**src/rtl/alu_arbiter.sv**
```systemverilog
// Two-requester round-robin front end for a shared 32-bit MIPS-subset ALU.
// A single operation is in flight at a time; results return with the owner's id.
module alu_arbiter #(
    parameter int WIDTH = 32,
    parameter int CNT_W = 16
) (
    input  logic             clk,
    input  logic             rst,
    input  logic             req0_valid,
    output logic             req0_ready,
    input  logic [5:0]       req0_opcode,
    input  logic [5:0]       req0_func,
    input  logic [WIDTH-1:0] req0_a,
    input  logic [WIDTH-1:0] req0_b,
    input  logic             req1_valid,
    output logic             req1_ready,
    input  logic [5:0]       req1_opcode,
    input  logic [5:0]       req1_func,
    input  logic [WIDTH-1:0] req1_a,
    input  logic [WIDTH-1:0] req1_b,
    output logic             rsp_valid,
    input  logic             rsp_ready,
    output logic             rsp_id,
    output logic [WIDTH-1:0] rsp_result,
    output logic             rsp_zero,
    output logic [CNT_W-1:0] ops_done
);

    typedef enum logic [1:0] {
        IDLE,
        EXEC,
        RESP
    } state_t;

    typedef enum logic [2:0] {
        ALU_ADD = 3'd0,
        ALU_SUB = 3'd1,
        ALU_AND = 3'd2,
        ALU_OR  = 3'd3,
        ALU_NOR = 3'd4,
        ALU_SLT = 3'd5
    } alu_ctl_t;

    state_t             state;
    state_t             state_nxt;
    logic               prio;
    logic               gnt0;
    logic               gnt1;
    logic               cap_id;
    logic [5:0]         cap_op;
    logic [5:0]         cap_func;
    logic [WIDTH-1:0]   cap_a;
    logic [WIDTH-1:0]   cap_b;
    alu_ctl_t           alu_ctl;
    logic [WIDTH-1:0]   alu_y;

    assign req0_ready = gnt0;
    assign req1_ready = gnt1;

    // Grants exist only in IDLE and never while reset is held.
    always_comb begin
        state_nxt = state;
        gnt0      = 1'b0;
        gnt1      = 1'b0;
        unique case (state)
            IDLE: begin
                if (!rst) begin
                    gnt0 = req0_valid && (!req1_valid || !prio);
                    gnt1 = req1_valid && (!req0_valid || prio);
                end
                if (gnt0 || gnt1) begin
                    state_nxt = EXEC;
                end
            end
            EXEC: state_nxt = RESP;
            RESP: begin
                if (rsp_ready) begin
                    state_nxt = IDLE;
                end
            end
            default: state_nxt = IDLE;
        endcase
    end

    always_comb begin
        alu_ctl = ALU_ADD;
        case (cap_op)
            6'h00: begin
                case (cap_func)
                    6'h20:   alu_ctl = ALU_ADD;
                    6'h22:   alu_ctl = ALU_SUB;
                    6'h24:   alu_ctl = ALU_AND;
                    6'h25:   alu_ctl = ALU_OR;
                    6'h27:   alu_ctl = ALU_NOR;
                    6'h2A:   alu_ctl = ALU_SLT;
                    default: alu_ctl = ALU_ADD;
                endcase
            end
            6'h04:   alu_ctl = ALU_SUB;
            default: alu_ctl = ALU_ADD;
        endcase
    end

    // slt compares unsigned operands
    always_comb begin
        alu_y = '0;
        case (alu_ctl)
            ALU_ADD: alu_y = cap_a + cap_b;
            ALU_SUB: alu_y = cap_a - cap_b;
            ALU_AND: alu_y = cap_a & cap_b;
            ALU_OR:  alu_y = cap_a | cap_b;
            ALU_NOR: alu_y = ~(cap_a | cap_b);
            ALU_SLT: alu_y = {{(WIDTH-1){1'b0}}, (cap_a < cap_b)};
            default: alu_y = cap_a + cap_b;
        endcase
    end

    always_ff @(posedge clk) begin
        if (rst) begin
            state <= IDLE;
        end else begin
            state <= state_nxt;
        end
    end

    always_ff @(posedge clk) begin
        if (rst) begin
            prio       <= 1'b0;
            cap_id     <= 1'b0;
            cap_op     <= '0;
            cap_func   <= '0;
            cap_a      <= '0;
            cap_b      <= '0;
            rsp_valid  <= 1'b0;
            rsp_id     <= 1'b0;
            rsp_result <= '0;
            rsp_zero   <= 1'b0;
            ops_done   <= '0;
        end else begin
            if (gnt0) begin
                cap_id   <= 1'b0;
                cap_op   <= req0_opcode;
                cap_func <= req0_func;
                cap_a    <= req0_a;
                cap_b    <= req0_b;
            end else if (gnt1) begin
                cap_id   <= 1'b1;
                cap_op   <= req1_opcode;
                cap_func <= req1_func;
                cap_a    <= req1_a;
                cap_b    <= req1_b;
            end
            if (state == EXEC) begin
                rsp_valid  <= 1'b1;
                rsp_id     <= cap_id;
                rsp_result <= alu_y;
                rsp_zero   <= (alu_y == '0);
            end
            if (state == RESP && rsp_ready) begin
                rsp_valid <= 1'b0;
                prio      <= ~rsp_id;
                ops_done  <= ops_done + 1'b1;
            end
        end
    end

endmodule

```
**config.mk**
```make
export PLATFORM = ihp-sg13g2
export DESIGN_NAME = alu_arbiter
export DESIGN_NICKNAME = d
export VERILOG_FILES = /design/src/rtl/alu_arbiter.sv
export SDC_FILE = /design/constraint.sdc
export NUM_CORES = 1
export LEC_CHECK = 0
export BUFFER_PORTS_ARGS = -buffer_cell sg13g2_buf_2
export CAP_MARGIN = 0
export CORE_MARGIN = 24
export CORE_UTILIZATION = 43
export CTS_BUF_LIST = sg13g2_buf_4 sg13g2_buf_8
export CTS_CLUSTER_SIZE = 8
export DETAILED_ROUTE_END_ITERATION = 7
export SLEW_MARGIN = 20
export SYNTH_ARGS = -nofsm -noshare
export SYNTH_HDL_FRONTEND = slang
export SYNTH_SLANG_ARGS = --single-unit
```
**constraint.sdc**
```tcl
create_clock -name clk -period 3.7 [get_ports clk]
set_clock_uncertainty 0.15 [all_clocks]
set_input_delay 0 -clock clk [delete_from_list [all_inputs] [get_ports clk]]
set_output_delay 0 -clock clk [all_outputs]
set_load 0.1 [all_outputs]
```
# Yosys cells after proc, flatten, opt, wreduce, memory -nomap -nowiden
# Cells that the tools add are included.
[totals] ff_bits=131 input_bits=157 output_inout_bits=53
[classes] add_sub_neg=3 magnitude_cmp=1 eq_ne=15 mux=20 n_bitwise=4 reduce_logical=16
[ops] operator="case mux 32 bit (5 select lines)" n=1
[ops] operator="2-to-1 mux 32 bit" n=4
[ops] operator="adder 32 bit" n=1
[ops] operator="AND 32 bit" n=1
[ops] operator="zero test 32 bit" n=1
[ops] operator="less-than comparator 32 bit" n=1
[ops] operator="inverter 32 bit" n=1
[ops] operator="bitwise OR 32 bit" n=1
[ops] operator="subtractor 32 bit" n=1
[ops] operator="equality test 6 bit (second input constant)" n=5
[ops] operator="2-to-1 mux 6 bit" n=4
[ops] operator="adder 16 x 1 -> 16 bit (second input constant)" n=1
[ops] operator="case mux 3 bit (5 select lines)" n=1
[ops] operator="equality test 3 x 2 -> 1 bit (second input constant)" n=2
[ops] operator="equality test 3 bit (second input constant)" n=2
[ops] operator="equality test 6 x 3 -> 1 bit (second input constant)" n=1
[ops] operator="zero test 6 bit" n=1
[ops] operator="2-to-1 mux 1 bit" n=6
[ops] operator="case mux 2 bit (3 select lines)" n=1
[ops] operator="case mux 3 bit (2 select lines)" n=1
[ops] operator="2-to-1 mux 2 bit" n=2
[ops] operator="!= test 2 bit (second input constant)" n=2
[ops] operator="OR reduction 2 bit" n=2
[ops] operator="equality test 3 x 1 -> 1 bit (second input constant)" n=1
[ops] operator="9 further kinds" n=15

# Longest topological paths before layout
# Gate-level depths: netlist of run 1.
[depth] ltp_word=8 ltp_mapped=19 mapped_depth_nobuf=13

# Least setup slack after synthesis of run 1
# Ideal clock, no wire load.
[synth_path] path_type="reg2reg" startpoint="reg cap_b[11]" endpoint="reg rsp_zero" setup_ns=0.128 arrival_time_ns=2.165 t_required_ns=3.422 path_slack_ns=1.257 stages_incl_launch_ff=18 period_less_slack_ns=2.443 cell_sequence="dfrbpq_1 > buf_4 > xnor2_1 > buf_2 > nor4_1 > nand4_1 > nor4_2 > or4_1 > buf_4 > a221oi_1 > nor4_2 > a221oi_1 > buf_4 > mux2_1 > a221oi_1 > or3_1 > or4_1 > o21ai_1"
[synth_via] elab_chain_len=4 elab_cells_between_ends=8
[synth_lines] element="from (decl)" line="53" text="logic [WIDTH-1:0] cap_b;"
[synth_lines] element="from (signal assigned)" line="145" text="cap_b <= req0_b;"
[synth_lines] element="from (signal assigned)" line="151" text="cap_b <= req1_b;"
[synth_lines] element="branches (longest 2 deep; another with adder 32 bit)"
[synth_lines] element="case mux 32 bit (5 select lines) (*)" line="107" text="case (alu_ctl)"
[synth_lines] element="zero test 32 bit (*)" line="157" text="rsp_zero <= (alu_y == '0);"
[synth_lines] element="to (signal assigned)" line="157"
[synth_lines] element="to (decl)" line="25" text="output logic rsp_zero,"
# Every way passes the cells marked *.
# A chain may end at the register's enable or synchronous reset.

# Final worst setup path of run 1
[layout_path] startpoint="reg cap_b[0]" endpoint="reg rsp_zero"
# The elaborated chain is that of the path after synthesis.

==> results_tabular.tex, run 1 <==
\begin{tabular}{lr}
\hline
Metric & Value \\
\hline
\multicolumn{2}{l}{\textbf{Route}} \\
\quad Routed Metal3 length & 28.96 mm \\
\quad Average detailed-routed wire length per instance & 27.94 um \\
\quad Drt total wl & 64.09 mm \\
\quad Vias after detailed routing & 14250 \\
\quad WL Metal2 & 31.18 mm \\
\quad Antenna-violating nets left & 0 \\
\quad Amount of wire on Metal4 after detailed routing & 3.681 mm \\
\quad Drt initial violations & 894 \\
\quad DRC errors left & 0 \\
\quad Ratio of routed vias to standard cells & 6.213 \\
\quad Number of iterations in the first detailed-routing pass & 5 \\
\multicolumn{2}{l}{\textbf{Worst setup path}} \\
\quad Reg-to-reg endpoint & rsp\_zero\$\_SDFFE\_PP0P\_ \\
\quad Worst EP required & 3.72 ns \\
\quad RR Startpoint & cap\_b[0]\$\_SDFFE\_PP0P\_ \\
\quad Data arrival time of the critical path & 3.10 ns \\
\quad Worst Path Max Fanout & 8 \\
\quad Reg-to-reg setup timing slack & 0.63 ns \\
\quad CP Capture Type & flop \\
\quad CP Class & flop to flop \\
\quad Launching element type of the critical path & flop \\
\quad R2R depth & 14 \\
\multicolumn{2}{l}{\textbf{Logic synthesis}} \\
\quad Post-synthesis sequential element count & 131 \\
\quad Gate count of the mapped netlist & 1815 \\
\quad Library cell with the highest instance count after synthesis & sg13g2\_nor2\_1 \\
\quad Cell area after technology mapping & 22600 um\^{}2 \\
\quad Mean instance size in the synthesized netlist & 12.45 um\^{}2 \\
\quad Area leader, netlist & sg13g2\_dfrbpq\_1 \\
\quad Number of different library cells in the post-synthesis netlist & 39 \\
\quad Most area-consuming cells after synthesis & sg13g2\_dfrbpq\_1 (28\%), sg13g2\_nor2\_1 (11\%), sg13g2\_o21ai\_1 (6.7\%) \\
\quad Most numerous cell types in the synthesized netlist & sg13g2\_nor2\_1 (340), sg13g2\_o21ai\_1 (166), sg13g2\_nand2\_1 (155) \\
\quad Ys Warns & 1 \\
\quad Synth Flop Type & sg13g2\_dfrbpq\_1 \\
\quad Sequential fraction of the synthesis area & 28.40\% \\
\quad Area fraction of the dominant cell type after synthesis & 28.40\% \\
\multicolumn{2}{l}{\textbf{Timing}} \\
\quad Final worst-path cycle share & 83.07\% \\
\quad Shortest clock period the worst path allows after layout & 3.074 ns \\
\quad Final max-slew violation count & 0 \\
\quad Final WS setup & 0.6263 ns \\
\quad Final Hold Violating Endpoints & 0 \\
\quad Transition at the pin with the smallest max-transition slack & 0.7870 ns \\
\quad Slew HR & 68.61\% \\
\quad Setup\_tns & 0 ns \\
\quad Max-fanout violation count & 1 \\
\quad Achievable Freq & 0.3253 GHz \\
\quad Final number of setup-violating endpoints & 0 \\
\quad RSZ-0062 raised after global routing & false \\
\quad Post-route worst hold slack & 0.1149 ns \\
\multicolumn{2}{l}{\textbf{Cells and area}} \\
\quad Total inserted antenna cells & 0 \\
\quad Post-route cell area & 27970 um\^{}2 \\
\quad Area overhead of the layout relative to synthesis & 23.75\% \\
\quad Number of fill cells in the layout & 3008 \\
\quad Post-layout utilization of the core & 54.77\% \\
\quad Fraction of layout instances using a drive strength above 1 & 12.47\% \\
\quad Number of nets at the end of the flow & 2450 \\
\multicolumn{2}{l}{\textbf{Clocking}} \\
\quad Clock tree buffer depth & 3 \\
\quad Clock Latency Late Sink & 0.31 ns \\
\quad Number of buffers created by CTS & 49 \\
\quad Clock input transition at the sequential cells of the worst setup and hold paths & 0.03 ns \\
\quad Post-CTS sizing & 0 \\
\quad Number of sinks on the clock net & 131 \\
\quad TritonCTS clock tree & done \\
\quad Cell at the root of the clock tree & sg13g2\_buf\_8 \\
\quad CTS HTree Levels & 5 \\
\multicolumn{2}{l}{\textbf{Pwr}} \\
\quad Leakage power figure & 1598 nW \\
\quad PwrDens & 187.7 nW/um\^{}2 \\
\quad IR Drop Worst-Case VDD & 9.009 mV \\
\multicolumn{2}{l}{\textbf{Die}} \\
\quad Overall die height & 277.2 um \\
\quad Tap cells & 0 \\
\quad Width of the die & 277.2 um \\
\quad Core area & 51060 um\^{}2 \\
\quad Die outline area & 76860 um\^{}2 \\
\quad Number of placed I/O pins & 210 \\
\quad Std cell rows & 59 \\
\quad Initial cell density of the core & 44.26\% \\
\multicolumn{2}{l}{\textbf{Placed design}} \\
\quad Dpl hpwl & 50.69 mm \\
\quad Post-Place Worst Slack & 0.6666 ns \\
\quad Placer congestion estimate & 0.5597 \\
\quad Cell Area, Placed & 24260 um\^{}2 \\
\quad Number of port buffers & 209 \\
\multicolumn{2}{l}{\textbf{Status}} \\
\quad Run status & complete, but fails checks \\
\quad Violations in the final reports & fanout limit \\
\multicolumn{2}{l}{\textbf{Hold path}} \\
\quad Worst Hold Depth & 4 \\
\quad Worst hold path class & input port to flop \\
\quad Min-delay src & rst \\
\quad Hold EP & rsp\_result[29]\$\_SDFFE\_PP0P\_ \\
\multicolumn{2}{l}{\textbf{Global route}} \\
\quad Total routing resource utilization after global routing & 10.76\% \\
\quad Initial antenna violation count & 0 \\
\quad Wire length of the first global-routing pass & 97.29 mm \\
\quad Number of global-route vias before repair & 14090 \\
\quad Largest net degree at the start of global routing & 17 \\
\quad Final global-route overflow total & 0 \\
\multicolumn{2}{l}{\textbf{Flow run}} \\
\quad MaxCap Viol Count & 0 \\
\hline
\end{tabular}
-- power breakdown --
group,switching [W],internal [W]
Combinational,0.000973,0.000628
Clock,0.000513,0.000970
Sequential,0.0000843,0.00208
-- cell families after synthesis --
group | after synthesis | synth area share [%]
AND/OR/NAND/NOR | 918 | 34.86
AO/OA/AOI/OAI | 379 | 17.18
buffers and inverters | 274 | 11.39
multiplexers | 54 | 4.424
flip-flops | 131 | 28.40
other | 1 | 0.03212
XOR/XNOR | 58 | 3.726
-- area by class of cell --
type                            instances  area [um^2]  share of cell area [%]
Clock buffer                           49         1156                   4.133
Clock inverter                          3        16.33                 0.05839
Inverter                               61        332.0                   1.187
Multi-Input combinational cell       1409        13600                   48.63
Sequential cell                       131         6418                   22.95
Tie cell                              131        950.7                   3.400
Timing Repair Buffer                  510         5492                   19.64
-- per-stage QoR --
step                      cells  power [W]
after floorplan            1945   0.003305
after global placement     2087   0.003591
after detailed placement   2087   0.003601
after CTS                  2294   0.005230
after global routing       2294   0.005480
final                      2294   0.005249
-- worst max-delay path by stage --
stage	startpoint	end	slack, ns	cells past startpoint
floorplan	cap_b[11]$_SDFFE_PP0P_	rsp_zero$_SDFFE_PP0P_	1.26	17
global placement	cap_a[17]$_SDFFE_PP0P_	rsp_zero$_SDFFE_PP0P_	0.70	14
detailed placement	cap_b[0]$_SDFFE_PP0P_	rsp_zero$_SDFFE_PP0P_	0.67	14
CTS	cap_b[0]$_SDFFE_PP0P_	rsp_zero$_SDFFE_PP0P_	0.66	14
global route	cap_a[8]$_SDFFE_PP0P_	rsp_zero$_SDFFE_PP0P_	0.38	15
finish	cap_b[0]$_SDFFE_PP0P_	rsp_zero$_SDFFE_PP0P_	0.63	14
-- cell usage in the layout (no fill, tap or decap), types with 6 or more instances in the layout --
cell type,netlist,layout
sg13g2_or3_1,14,14
sg13g2_a221oi_1,49,49
sg13g2_a22oi_1,38,38
sg13g2_or4_1,9,9
sg13g2_nor3_1,127,127
sg13g2_and3_1,9,9
sg13g2_nor4_1,14,14
sg13g2_inv_1,61,64
sg13g2_nand2b_1,40,40
sg13g2_nor2b_1,39,39
sg13g2_nor4_2,6,6
sg13g2_buf_8,17,49
sg13g2_dfrbpq_1,131,131
sg13g2_and2_1,33,33
sg13g2_nand3b_1,11,11
sg13g2_nor2_1,340,340
sg13g2_nand4_1,38,38
sg13g2_o21ai_1,166,166
sg13g2_nand3_1,41,41
sg13g2_nand2_1,155,155
sg13g2_dlygate4sd3_1,0,155
sg13g2_buf_1,116,143
sg13g2_and4_1,8,8
sg13g2_xnor2_1,37,37
sg13g2_a21o_1,21,21
sg13g2_tiehi,1,131
sg13g2_or2_1,21,21
sg13g2_mux2_1,53,53
sg13g2_xor2_1,21,21
sg13g2_a21oi_1,99,99
sg13g2_buf_2,47,212
-- worst max-delay path, cell delays in order (launching register included) --
cell and delay [ns]:
sg13g2_dfrbpq_1 0.18, sg13g2_buf_1 0.15, sg13g2_a22oi_1 0.16, sg13g2_o21ai_1 0.11, sg13g2_a22oi_1 0.37, sg13g2_nor4_2 0.14
sg13g2_or4_1 0.29, sg13g2_a221oi_1 0.20, sg13g2_nor4_2 0.12, sg13g2_a221oi_1 0.36, sg13g2_mux2_1 0.19, sg13g2_a221oi_1 0.06
sg13g2_or3_1 0.19, sg13g2_or4_1 0.19, sg13g2_o21ai_1 0.08
-- layer usage --
layer   vias to the layer above  share of wire [%]  GRT usage [%]
Metal5                        -               0.41        0.06270
Metal2                     6565                 49          25.64
Metal4                       29                5.7         0.5578
Metal1                     7104                  -              -
Metal3                      554                 45          17.61
-- registers in the layout (all words and copies together), names as in the netlist --
signal,cells
cap_op,6
rsp_zero,1
state,2
rsp_valid,1
cap_func,6
rsp_result,32
rsp_id,1
ops_done,16
cap_b,32
prio,1
cap_a,32
cap_id,1
-- timing repair --
| action | in CTS | in global routing |
|---|---|---|
| setup buffers | 0 | 0 |
| endpoints found under the hold margin | 84 | 0 |
| hold buffers | 155 | 0 |
(Power assumes the default switching activity.)
==> run 2: changes to the inputs <==
--- a/config.mk
+++ b/config.mk
@@ -5,6 +5,7 @@
 export SDC_FILE = /design/constraint.sdc
 export NUM_CORES = 1
 export LEC_CHECK = 0
+export ABC_AREA = 1
 export BUFFER_PORTS_ARGS = -buffer_cell sg13g2_buf_2
 export CAP_MARGIN = 0
 export CORE_MARGIN = 24
==> constraint.sdc (replaced) <==
create_clock -name clk -period 3.05 [get_ports clk]
set_clock_uncertainty 0.15 [all_clocks]
set_input_delay 0 -clock clk [delete_from_list [all_inputs] [get_ports clk]]
set_output_delay 0 -clock clk [all_outputs]
set_load 0.1 [all_outputs]
==> run 2 against run 1 <==
  * The run still ends with fanout limit unresolved
  * Largest power group unchanged
  * Largest cell class unchanged
  * Cell count shrank 2.3%
  * Area after synthesis shrank 15%
  * Non-clock buffer count shrank 18
  * Worst setup slack lost 0.60 ns
  * Via count shrank 14%
  * Wire length shrank 20%
  * Combinational power is essentially flat
==> results_tabular.tex, run 2 <==
\begin{tabular}{lr}
\hline
Metric & Value \\
\hline
\multicolumn{2}{l}{\textbf{Worst setup path}} \\
\quad Reg-to-reg setup timing slack & 0.03 ns (-0.60 ns) \\
\quad R2R depth & 32 (+18) \\
\quad Critical Path Source & cap\_func[5]\$\_SDFFE\_PP0P\_ \\
\quad Cell at the slowest stage of the critical path & sg13g2\_nor3\_2 \\
\quad Reg-to-reg endpoint & rsp\_zero\$\_SDFFE\_PP0P\_ \\
\quad Data arrival time of the critical path & 3.06 ns (-0.04 ns) \\
\quad CP delay by family, top & simple AND/OR/NAND/NOR gates \\
\quad Worst EP required & 3.09 ns (-0.63 ns) \\
\quad CP Class & flop to flop \\
\quad CP Capture Type & flop \\
\quad RR Startpoint & cap\_func[5]\$\_SDFFE\_PP0P\_ \\
\quad WP depth & 32 (+18) \\
\quad Number of buffers and inverters on the critical path & 2 (+1) \\
\quad Launching element type of the critical path & flop \\
\quad Worst Path Max Fanout & 6 (-2) \\
\quad Worst setup path end & rsp\_zero\$\_SDFFE\_PP0P\_ \\
\quad Crit-path most repeated cell & sg13g2\_nor2\_2 \\
\quad Crit path largest cell delay & 0.22 ns (-0.15 ns) \\
\multicolumn{2}{l}{\textbf{Cells and area}} \\
\quad Total area of sequential cells & 6423 um\^{}2 (about the same) \\
\quad Fraction of layout instances using a drive strength above 1 & 18.38\% (+5.9 points) \\
\quad Commonest non-fill, non-tap cells in the layout & sg13g2\_nand2\_1 (258), sg13g2\_buf\_2 (211), sg13g2\_a21oi\_1 (194) \\
\quad Area of the multi-input gates & 11310 um\^{}2 (-17\%) \\
\quad Number of nets at the end of the flow & 2397 (-2.2\%) \\
\quad Total inserted antenna cells & 0 (unchanged) \\
\quad Number of fill cells in the layout & 2571 (-15\%) \\
\quad Area overhead of the layout relative to synthesis & 35.55\% \\
\quad Largest registers ranked by flip-flop count & cap\_a: 32 flops, cap\_b: 32 flops, rsp\_result: 32 flops \\
\quad Most common cell after layout, fill and taps aside & sg13g2\_nand2\_1 \\
\multicolumn{2}{l}{\textbf{Pwr}} \\
\quad Leakage power figure & 1261 nW (-21\%) \\
\quad P\_sw & 0.001662 W (+5.8\%) \\
\quad IR Drop Worst-Case VDD & 6.480 mV (-28\%) \\
\quad Proportion of power drawn by combinational gates & 27.1\% (-3.4 points) \\
\quad PwrDens & 228.5 nW/um\^{}2 (+22\%) \\
\quad Power share of the clock group & 29.6\% (+1.3 points) \\
\quad Cell Int Power & 0.004313 W (+17\%) \\
\quad Sw frac & 27.81\% (-2.1 points) \\
\quad Sequential fraction of design power & 43.3\% (+2.1 points) \\
\multicolumn{2}{l}{\textbf{Timing}} \\
\quad Max-fanout violation count & 1 (unchanged) \\
\quad Transition at the pin with the smallest max-transition slack & 0.3338 ns (-0.4532 ns) \\
\quad Final max-slew violation count & 0 (unchanged) \\
\quad Shortest clock period the worst path allows after layout & 3.021 ns (-0.05276 ns) \\
\quad RSZ-0062 raised after global routing & true \\
\quad Achievable Freq & 0.3310 GHz (+1.7\%) \\
\quad Slew HR & 86.69\% (+18 points) \\
\quad Final worst-path cycle share & 99.05\% (+16 points) \\
\quad Final WS setup & 0.02906 ns (-0.5972 ns) \\
\quad Final number of setup-violating endpoints & 0 (unchanged) \\
\quad Final Hold Violating Endpoints & 0 (unchanged) \\
\quad Post-route worst hold slack & 0.1111 ns (-0.003788 ns) \\
\quad Setup\_tns & 0 ns (unchanged) \\
\multicolumn{2}{l}{\textbf{Global route}} \\
\quad Final global-route overflow total & 0 (unchanged) \\
\quad Number of global-route vias before repair & 12370 (-12\%) \\
\quad Initial antenna violation count & 0 (unchanged) \\
\quad Total routing resource utilization after global routing & 9.793\% (-0.97 points) \\
\quad Wire length of the first global-routing pass & 79.19 mm (-19\%) \\
\quad Largest net degree at the start of global routing & 17 (unchanged) \\
\multicolumn{2}{l}{\textbf{Status}} \\
\quad Run status & complete, but fails checks \\
\quad Violations in the final reports & fanout limit \\
\multicolumn{2}{l}{\textbf{Logic synthesis}} \\
\quad Share of synthesized cell area in and, or, nand and nor gates & 42.56\% (+7.7 points) \\
\quad Most numerous cell types in the synthesized netlist & sg13g2\_nand2\_1 (264), sg13g2\_a21oi\_1 (194), sg13g2\_nor2\_1 (168) \\
\quad Area leader, netlist & sg13g2\_dfrbpq\_1 \\
\quad Gate count of the mapped netlist & 1646 (-9.3\%) \\
\quad Area fraction of the dominant cell type after synthesis & 33.26\% (+4.9 points) \\
\quad Cell area after technology mapping & 19290 um\^{}2 (-15\%) \\
\quad Complex-gate fraction of the synthesized area & 14.91\% (-2.3 points) \\
\quad Sequential fraction of the synthesis area & 33.26\% (+4.9 points) \\
\quad Post-synthesis xor/xnor area fraction & 0.9028\% (-2.8 points) \\
\quad Synth Flop Type & sg13g2\_dfrbpq\_1 \\
\quad Ys Warns & 1 (unchanged) \\
\quad Mean instance size in the synthesized netlist & 11.72 um\^{}2 (-5.9\%) \\
\quad Post-synthesis sequential element count & 131 (unchanged) \\
\quad Most area-consuming cells after synthesis & sg13g2\_dfrbpq\_1 (33\%), sg13g2\_nand2\_1 (9.9\%), sg13g2\_a21oi\_1 (9.1\%) \\
\quad Number of different library cells in the post-synthesis netlist & 35 (-10\%) \\
\quad Combinational family with the most area after synthesis & simple AND/OR/NAND/NOR gates \\
\quad Multiplexer share of the synthesized area & 0.09404\% (-4.3 points) \\
\quad Library cell with the highest instance count after synthesis & sg13g2\_nand2\_1 \\
\multicolumn{2}{l}{\textbf{Route}} \\
\quad DRC errors left & 0 (unchanged) \\
\quad Average detailed-routed wire length per instance & 22.90 um (-18\%) \\
\quad Drt total wl & 51.31 mm (-20\%) \\
\quad Antenna-violating nets left & 0 (unchanged) \\
\quad Drt initial violations & 602 (-33\%) \\
\quad Ratio of routed vias to standard cells & 5.440 (-12\%) \\
\quad Number of iterations in the first detailed-routing pass & 4 (-1) \\
\quad Vias after detailed routing & 12190 (-14\%) \\
\multicolumn{2}{l}{\textbf{Placed design}} \\
\quad Number of port buffers & 209 (unchanged) \\
\quad Dpl hpwl & 40.47 mm (-20\%) \\
\quad Post-Place Worst Slack & 0.009275 ns (-0.6573 ns) \\
\quad Placer congestion estimate & 0.5483 (-2.0\%) \\
\multicolumn{2}{l}{\textbf{Clocking}} \\
\quad Cell at the root of the clock tree & sg13g2\_buf\_8 \\
\quad Clock Latency Late Sink & 0.31 ns (about the same) \\
\quad CTS HTree Levels & 5 (unchanged) \\
\quad Number of buffers created by CTS & 49 (unchanged) \\
\quad Number of sinks on the clock net & 131 (unchanged) \\
\quad Clock input transition at the sequential cells of the worst setup and hold paths & 0.03 ns (about the same) \\
\quad TritonCTS clock tree & done \\
\quad Clock tree buffer depth & 3 (unchanged) \\
\multicolumn{2}{l}{\textbf{Die}} \\
\quad Tap cells & 0 (unchanged) \\
\quad Die outline area & 67510 um\^{}2 (-12\%) \\
\quad Std cell rows & 55 (-6.8\%) \\
\quad Width of the die & 259.8 um (-6.3\%) \\
\quad Overall die height & 259.8 um (-6.3\%) \\
\quad Initial cell density of the core & 43.84\% (-0.41 points) \\
\quad Number of placed I/O pins & 210 (unchanged) \\
\quad Core area & 44010 um\^{}2 (-14\%) \\
\multicolumn{2}{l}{\textbf{Flow run}} \\
\quad MaxCap Viol Count & 0 (unchanged) \\
\multicolumn{2}{l}{\textbf{Hold path}} \\
\quad Worst hold path class & input port to flop \\
\hline
\end{tabular}
-- run 2: cell count changes in the layout (fill, tap and decap cells not counted), sizes merged, moves of 26 or more --
| cell | previous run | this run |
|---|---|---|
| a21oi | 103 | 199 |
| a221oi | 49 | 7 |
| a22oi | 38 | 12 |
| and2 | 33 | 5 |
| inv | 64 | 163 |
| mux2 | 53 | 1 |
| nand2 | 155 | 352 |
| nand2b | 43 | 164 |
| nand3 | 41 | 162 |
| nand4 | 38 | 1 |
| nor2 | 344 | 190 |
| nor3 | 131 | 28 |
| o21ai | 166 | 84 |
| xnor2 | 37 | 11 |
-- run 2: stage by stage --
stage	instance area, um^2	power, W	utilization [%]	std cells
floorplan	20240	0.003645	-	1776
global placement	22290	0.004025	50.64	2020
detailed placement	22290	0.004041	50.64	2020
CTS	26040	0.005963	59.17	2231
global route	26150	0.006250	59.43	2241
finish	26150	0.005976	59.43	2241
-- run 2: worst min path at each step --
stage | endpoint | cells after the start | slack [ns] | startpoint
after floorplan | state[1]$_SDFFE_PP0P_ | 2 | -0.01 | rsp_ready
after global placement | state[1]$_SDFFE_PP0P_ | 3 | 0.06 | rsp_ready
after detailed placement | state[1]$_SDFFE_PP0P_ | 3 | 0.06 | rsp_ready
after CTS | ops_done[1]$_SDFFE_PP0P_ | 3 | 0.09 | rst
after global routing | ops_done[1]$_SDFFE_PP0P_ | 3 | 0.08 | rst
final | ops_done[1]$_SDFFE_PP0P_ | 3 | 0.11 | rst
-- run 2: layout make-up --
| cell class | instances | share of cell area (%) |
|---|---|---|
| Sequential cell | 131 | 24.56 |
| Multi-Input combinational cell | 1275 | 43.24 |
| Clock inverter | 3 | 0.06244 |
| Timing Repair Buffer | 492 | 20.62 |
| Tie cell | 131 | 3.635 |
| Inverter | 160 | 3.469 |
| Clock buffer | 49 | 4.419 |
-- run 2: per-layer routing --
metal	vias to the layer above	part of all wire, %	wire [um]	global-route usage (%)
Metal1	6469	-	-	-
Metal2	5433	53	27390	24.07
Metal3	288	43	22110	15.77
Metal4	0	3.5	1815	0.1836
Metal5	-	0	0	0
-- run 2: kinds of logic after synthesis --
group / after synthesis
buffers and inverters: 239
AO/OA/AOI/OAI: 306
flip-flops: 131
other: 1
AND/OR/NAND/NOR: 956
XOR/XNOR: 12
multiplexers: 1
-- run 2: what timing repair did --
action	4_1_cts	5_1_grt
hold buffers	157	0
pin swaps	1	9
gates resized for setup	1	14
endpoints found under the setup margin	1	4
setup buffers	2	10
endpoints found under the hold margin	98	0
-- run 2: worst register-to-register path: cells and delay by family, from the launching register on --
family                 cells  stage delay (ns)
buffers and inverters      2             0.10
AOI/OAI and AO/OA          1             0.07
and+or+nand+nor           29             2.40
DFF                        1             0.19
-- run 2: power groups by stage --
stage	registers [W]	logic (W)	clock network, W
after floorplan	0.00276	0.000887	0
after global placement	0.00260	0.00142	0
after detailed placement	0.00261	0.00143	0
after CTS	0.00259	0.00159	0.00178
after global routing	0.00260	0.00178	0.00187
final	0.00259	0.00162	0.00177
==> run 3: changes to the inputs <==
--- a/config.mk
+++ b/config.mk
@@ -9,7 +9,7 @@
 export BUFFER_PORTS_ARGS = -buffer_cell sg13g2_buf_2
 export CAP_MARGIN = 0
 export CORE_MARGIN = 24
-export CORE_UTILIZATION = 43
+export CORE_UTILIZATION = 32
 export CTS_BUF_LIST = sg13g2_buf_4 sg13g2_buf_8
 export CTS_CLUSTER_SIZE = 8
 export DETAILED_ROUTE_END_ITERATION = 7
==> run 3 against run 2 <==
  * The flow still finishes with violations (fanout limit)
  * Sequential share of layout area decreased by 0.13 points
  * Core utilization decreased by 15 points
  * Global-route usage decreased by 1.8 points
  * Sequential cell count unchanged
  * Clock-buffer cell count unchanged
  * Worst hold slack got worse by 0.026 ns
  * Sequential power about the same
==> results_tabular.tex, run 3 (synthesis results as in run 2) <==
\begin{tabular}{lr}
\hline
Metric & Value \\
\hline
\multicolumn{2}{l}{\textbf{Die}} \\
\quad Number of placed I/O pins & 210 (unchanged) \\
\quad Std cell rows & 64 (+16\%) \\
\quad Core area & 59340 um\^{}2 (+35\%) \\
\quad Die outline area & 86170 um\^{}2 (+28\%) \\
\quad Tap cells & 0 (unchanged) \\
\quad Overall die height & 293.6 um (+13\%) \\
\quad Initial cell density of the core & 32.52\% (-11 points) \\
\quad Width of the die & 293.6 um (+13\%) \\
\multicolumn{2}{l}{\textbf{Timing}} \\
\quad RSZ-0062 raised after global routing & true \\
\quad Transition at the pin with the smallest max-transition slack & 0.3083 ns (-0.02550 ns) \\
\quad Slew HR & 87.70\% (+1.0 points) \\
\quad Final max-slew violation count & 0 (unchanged) \\
\quad Final Hold Violating Endpoints & 0 (unchanged) \\
\quad Shortest clock period the worst path allows after layout & 2.911 ns (-0.1095 ns) \\
\quad Final number of setup-violating endpoints & 0 (unchanged) \\
\quad Final worst-path cycle share & 95.46\% (-3.6 points) \\
\quad Max-fanout violation count & 1 (unchanged) \\
\quad Achievable Freq & 0.3435 GHz (+3.8\%) \\
\quad Post-route worst hold slack & 0.08513 ns (-0.02598 ns) \\
\multicolumn{2}{l}{\textbf{Global route}} \\
\quad Largest net degree at the start of global routing & 17 (unchanged) \\
\quad Wire length of the first global-routing pass & 81.14 mm (+2.5\%) \\
\quad Final global-route overflow total & 0 (unchanged) \\
\quad Initial antenna violation count & 0 (unchanged) \\
\quad Total routing resource utilization after global routing & 7.999\% (-1.8 points) \\
\quad Number of global-route vias before repair & 12210 (-1.3\%) \\
\multicolumn{2}{l}{\textbf{Placed design}} \\
\quad Dpl hpwl & 41.85 mm (+3.4\%) \\
\quad Placer congestion estimate & 0.5844 (+6.6\%) \\
\quad Placed insts & 2021 (+0.050\%) \\
\quad Number of port buffers & 209 (unchanged) \\
\multicolumn{2}{l}{\textbf{Hold path}} \\
\quad Hold EP & cap\_a[0]\$\_SDFFE\_PP0P\_ \\
\quad Worst hold path class & input port to flop \\
\quad Min-delay src & req1\_valid \\
\quad Worst Hold Depth & 8 (+5) \\
\multicolumn{2}{l}{\textbf{Cells and area}} \\
\quad Most common cell after layout, fill and taps aside & sg13g2\_nand2\_1 \\
\quad Commonest non-fill, non-tap cells in the layout & sg13g2\_nand2\_1 (257), sg13g2\_buf\_2 (214), sg13g2\_a21oi\_1 (192) \\
\quad Final Instance Count excl. Fillers & 2255 (+0.62\%) \\
\quad Fraction of layout instances using a drive strength above 1 & 18.63\% (+0.24 points) \\
\quad Total inserted antenna cells & 0 (unchanged) \\
\quad Largest registers ranked by flip-flop count & cap\_a: 32 flops, cap\_b: 32 flops, rsp\_result: 32 flops \\
\quad Number of nets at the end of the flow & 2411 (+0.58\%) \\
\quad Post-layout utilization of the core & 44.32\% (-15 points) \\
\quad Area overhead of the layout relative to synthesis & 36.31\% \\
\quad Number of fill cells in the layout & 3786 (+47\%) \\
\multicolumn{2}{l}{\textbf{Route}} \\
\quad Drt total wl & 53.22 mm (+3.7\%) \\
\quad DRC errors left & 0 (unchanged) \\
\quad Antenna-violating nets left & 0 (unchanged) \\
\quad Number of iterations in the first detailed-routing pass & 5 (+1) \\
\quad Average detailed-routed wire length per instance & 23.60 um (+3.1\%) \\
\quad Ratio of routed vias to standard cells & 5.440 (about the same) \\
\quad Drt initial violations & 741 (+23\%) \\
\quad Vias after detailed routing & 12270 (+0.64\%) \\
\multicolumn{2}{l}{\textbf{Worst setup path}} \\
\quad Crit-path most repeated cell & sg13g2\_nand2\_2 \\
\quad Reg-to-reg endpoint & rsp\_zero\$\_SDFFE\_PP0P\_ \\
\quad R2R depth & 33 (+3.1\%) \\
\quad Cell at the slowest stage of the critical path & sg13g2\_dfrbpq\_2 \\
\quad CP Class & flop to flop \\
\quad CP Capture Type & flop \\
\quad Worst EP required & 3.08 ns (about the same) \\
\quad RR Startpoint & cap\_a[0]\$\_SDFFE\_PP0P\_ \\
\quad Reg-to-reg setup timing slack & 0.14 ns (+0.11 ns) \\
\quad Critical Path Source & cap\_a[0]\$\_SDFFE\_PP0P\_ \\
\quad Crit path largest cell delay & 0.20 ns (-0.02 ns) \\
\quad Data arrival time of the critical path & 2.95 ns (-0.11 ns) \\
\quad Worst Path Max Fanout & 4 (-2) \\
\quad Launching element type of the critical path & flop \\
\multicolumn{2}{l}{\textbf{Clocking}} \\
\quad Clock Latency Late Sink & 0.31 ns (about the same) \\
\quad Number of buffers created by CTS & 49 (unchanged) \\
\quad Number of sinks on the clock net & 131 (unchanged) \\
\quad TritonCTS clock tree & done \\
\quad CTS HTree Levels & 5 (unchanged) \\
\quad Cell at the root of the clock tree & sg13g2\_buf\_8 \\
\quad Clock input transition at the sequential cells of the worst setup and hold paths & 0.03 ns (about the same) \\
\quad Clock tree buffer depth & 3 (unchanged) \\
\multicolumn{2}{l}{\textbf{Pwr}} \\
\quad PwrDens & 228.3 nW/um\^{}2 (-0.10\%) \\
\quad IR Drop Worst-Case VDD & 4.695 mV (-28\%) \\
\quad Leakage power figure & 2207 nW (+75\%) \\
\multicolumn{2}{l}{\textbf{Status}} \\
\quad Run status & complete, but fails checks \\
\quad Violations in the final reports & fanout limit \\
\multicolumn{2}{l}{\textbf{Flow run}} \\
\quad MaxCap Viol Count & 0 (unchanged) \\
\hline
\end{tabular}
[run 3: how the worst max path moves through the flow]
stage               depth (start not counted)  slack, ns                   endpoint
floorplan                                  31       0.39  ops_done[15]$_SDFFE_PP0P_
global placement                           32       0.10      rsp_zero$_SDFFE_PP0P_
detailed placement                         31       0.06      rsp_zero$_SDFFE_PP0P_
CTS                                        31       0.02      rsp_zero$_SDFFE_PP0P_
global route                               32      -0.13      rsp_zero$_SDFFE_PP0P_
finish                                     33       0.14      rsp_zero$_SDFFE_PP0P_
[run 3: report_power, final]
part / switching [W] / internal [W]
Combinational: 0.00100 / 0.000628
Clock: 0.000604 / 0.00118
Sequential: 0.0000800 / 0.00251
[run 3: layout make-up]
cell class | count | area [um^2] | area share [%]
multi-input combinational | 1275 | 11330 | 43.08
sequential | 131 | 6425 | 24.43
timing repair buffer | 506 | 5509 | 20.95
clock buffer | 49 | 1156 | 4.395
tie | 131 | 950.7 | 3.615
inverter | 160 | 914.5 | 3.477
clock inverter | 3 | 16.33 | 0.06209
[run 3: critical path, delay by kind of cell (launching register included)]
| family | cells | cell delay [ns] |
|---|---|---|
| flip-flops | 1 | 0.20 |
| AND/OR/NAND/NOR | 31 | 2.17 |
| AO/OA/AOI/OAI | 2 | 0.29 |
[run 3: layer usage]
layer	part of all wire, %	global-route usage (%)	wire length, um
Metal2	51	19.20	26890
Metal3	46	13.36	24340
Metal4	3.7	0	1985
Metal5	0.0094	0	5
[run 3: stage by stage]
| stage | worst slack (ns) | area (um^2) | power, W | setup TNS, ns |
|---|---|---|---|---|
| floorplan | 0.3919 | 20240 | 0.003645 | 0 |
| global placement | 0.1005 | 22290 | 0.004030 | 0 |
| detailed placement | 0.06005 | 22290 | 0.004049 | 0 |
| CTS | 0.02217 | 26030 | 0.005995 | 0 |
| global route | -0.1329 | 26300 | 0.006282 | -0.1871 |
| finish | 0.1385 | 26300 | 0.006004 | 0 |
[run 3: timing repair]
action | in CTS | in global routing
hold endpoints to repair | 84 | 0
gates resized for setup | 0 | 25
setup buffers | 0 | 25
endpoints found under the setup margin | 0 | 15
hold buffers | 157 | 0
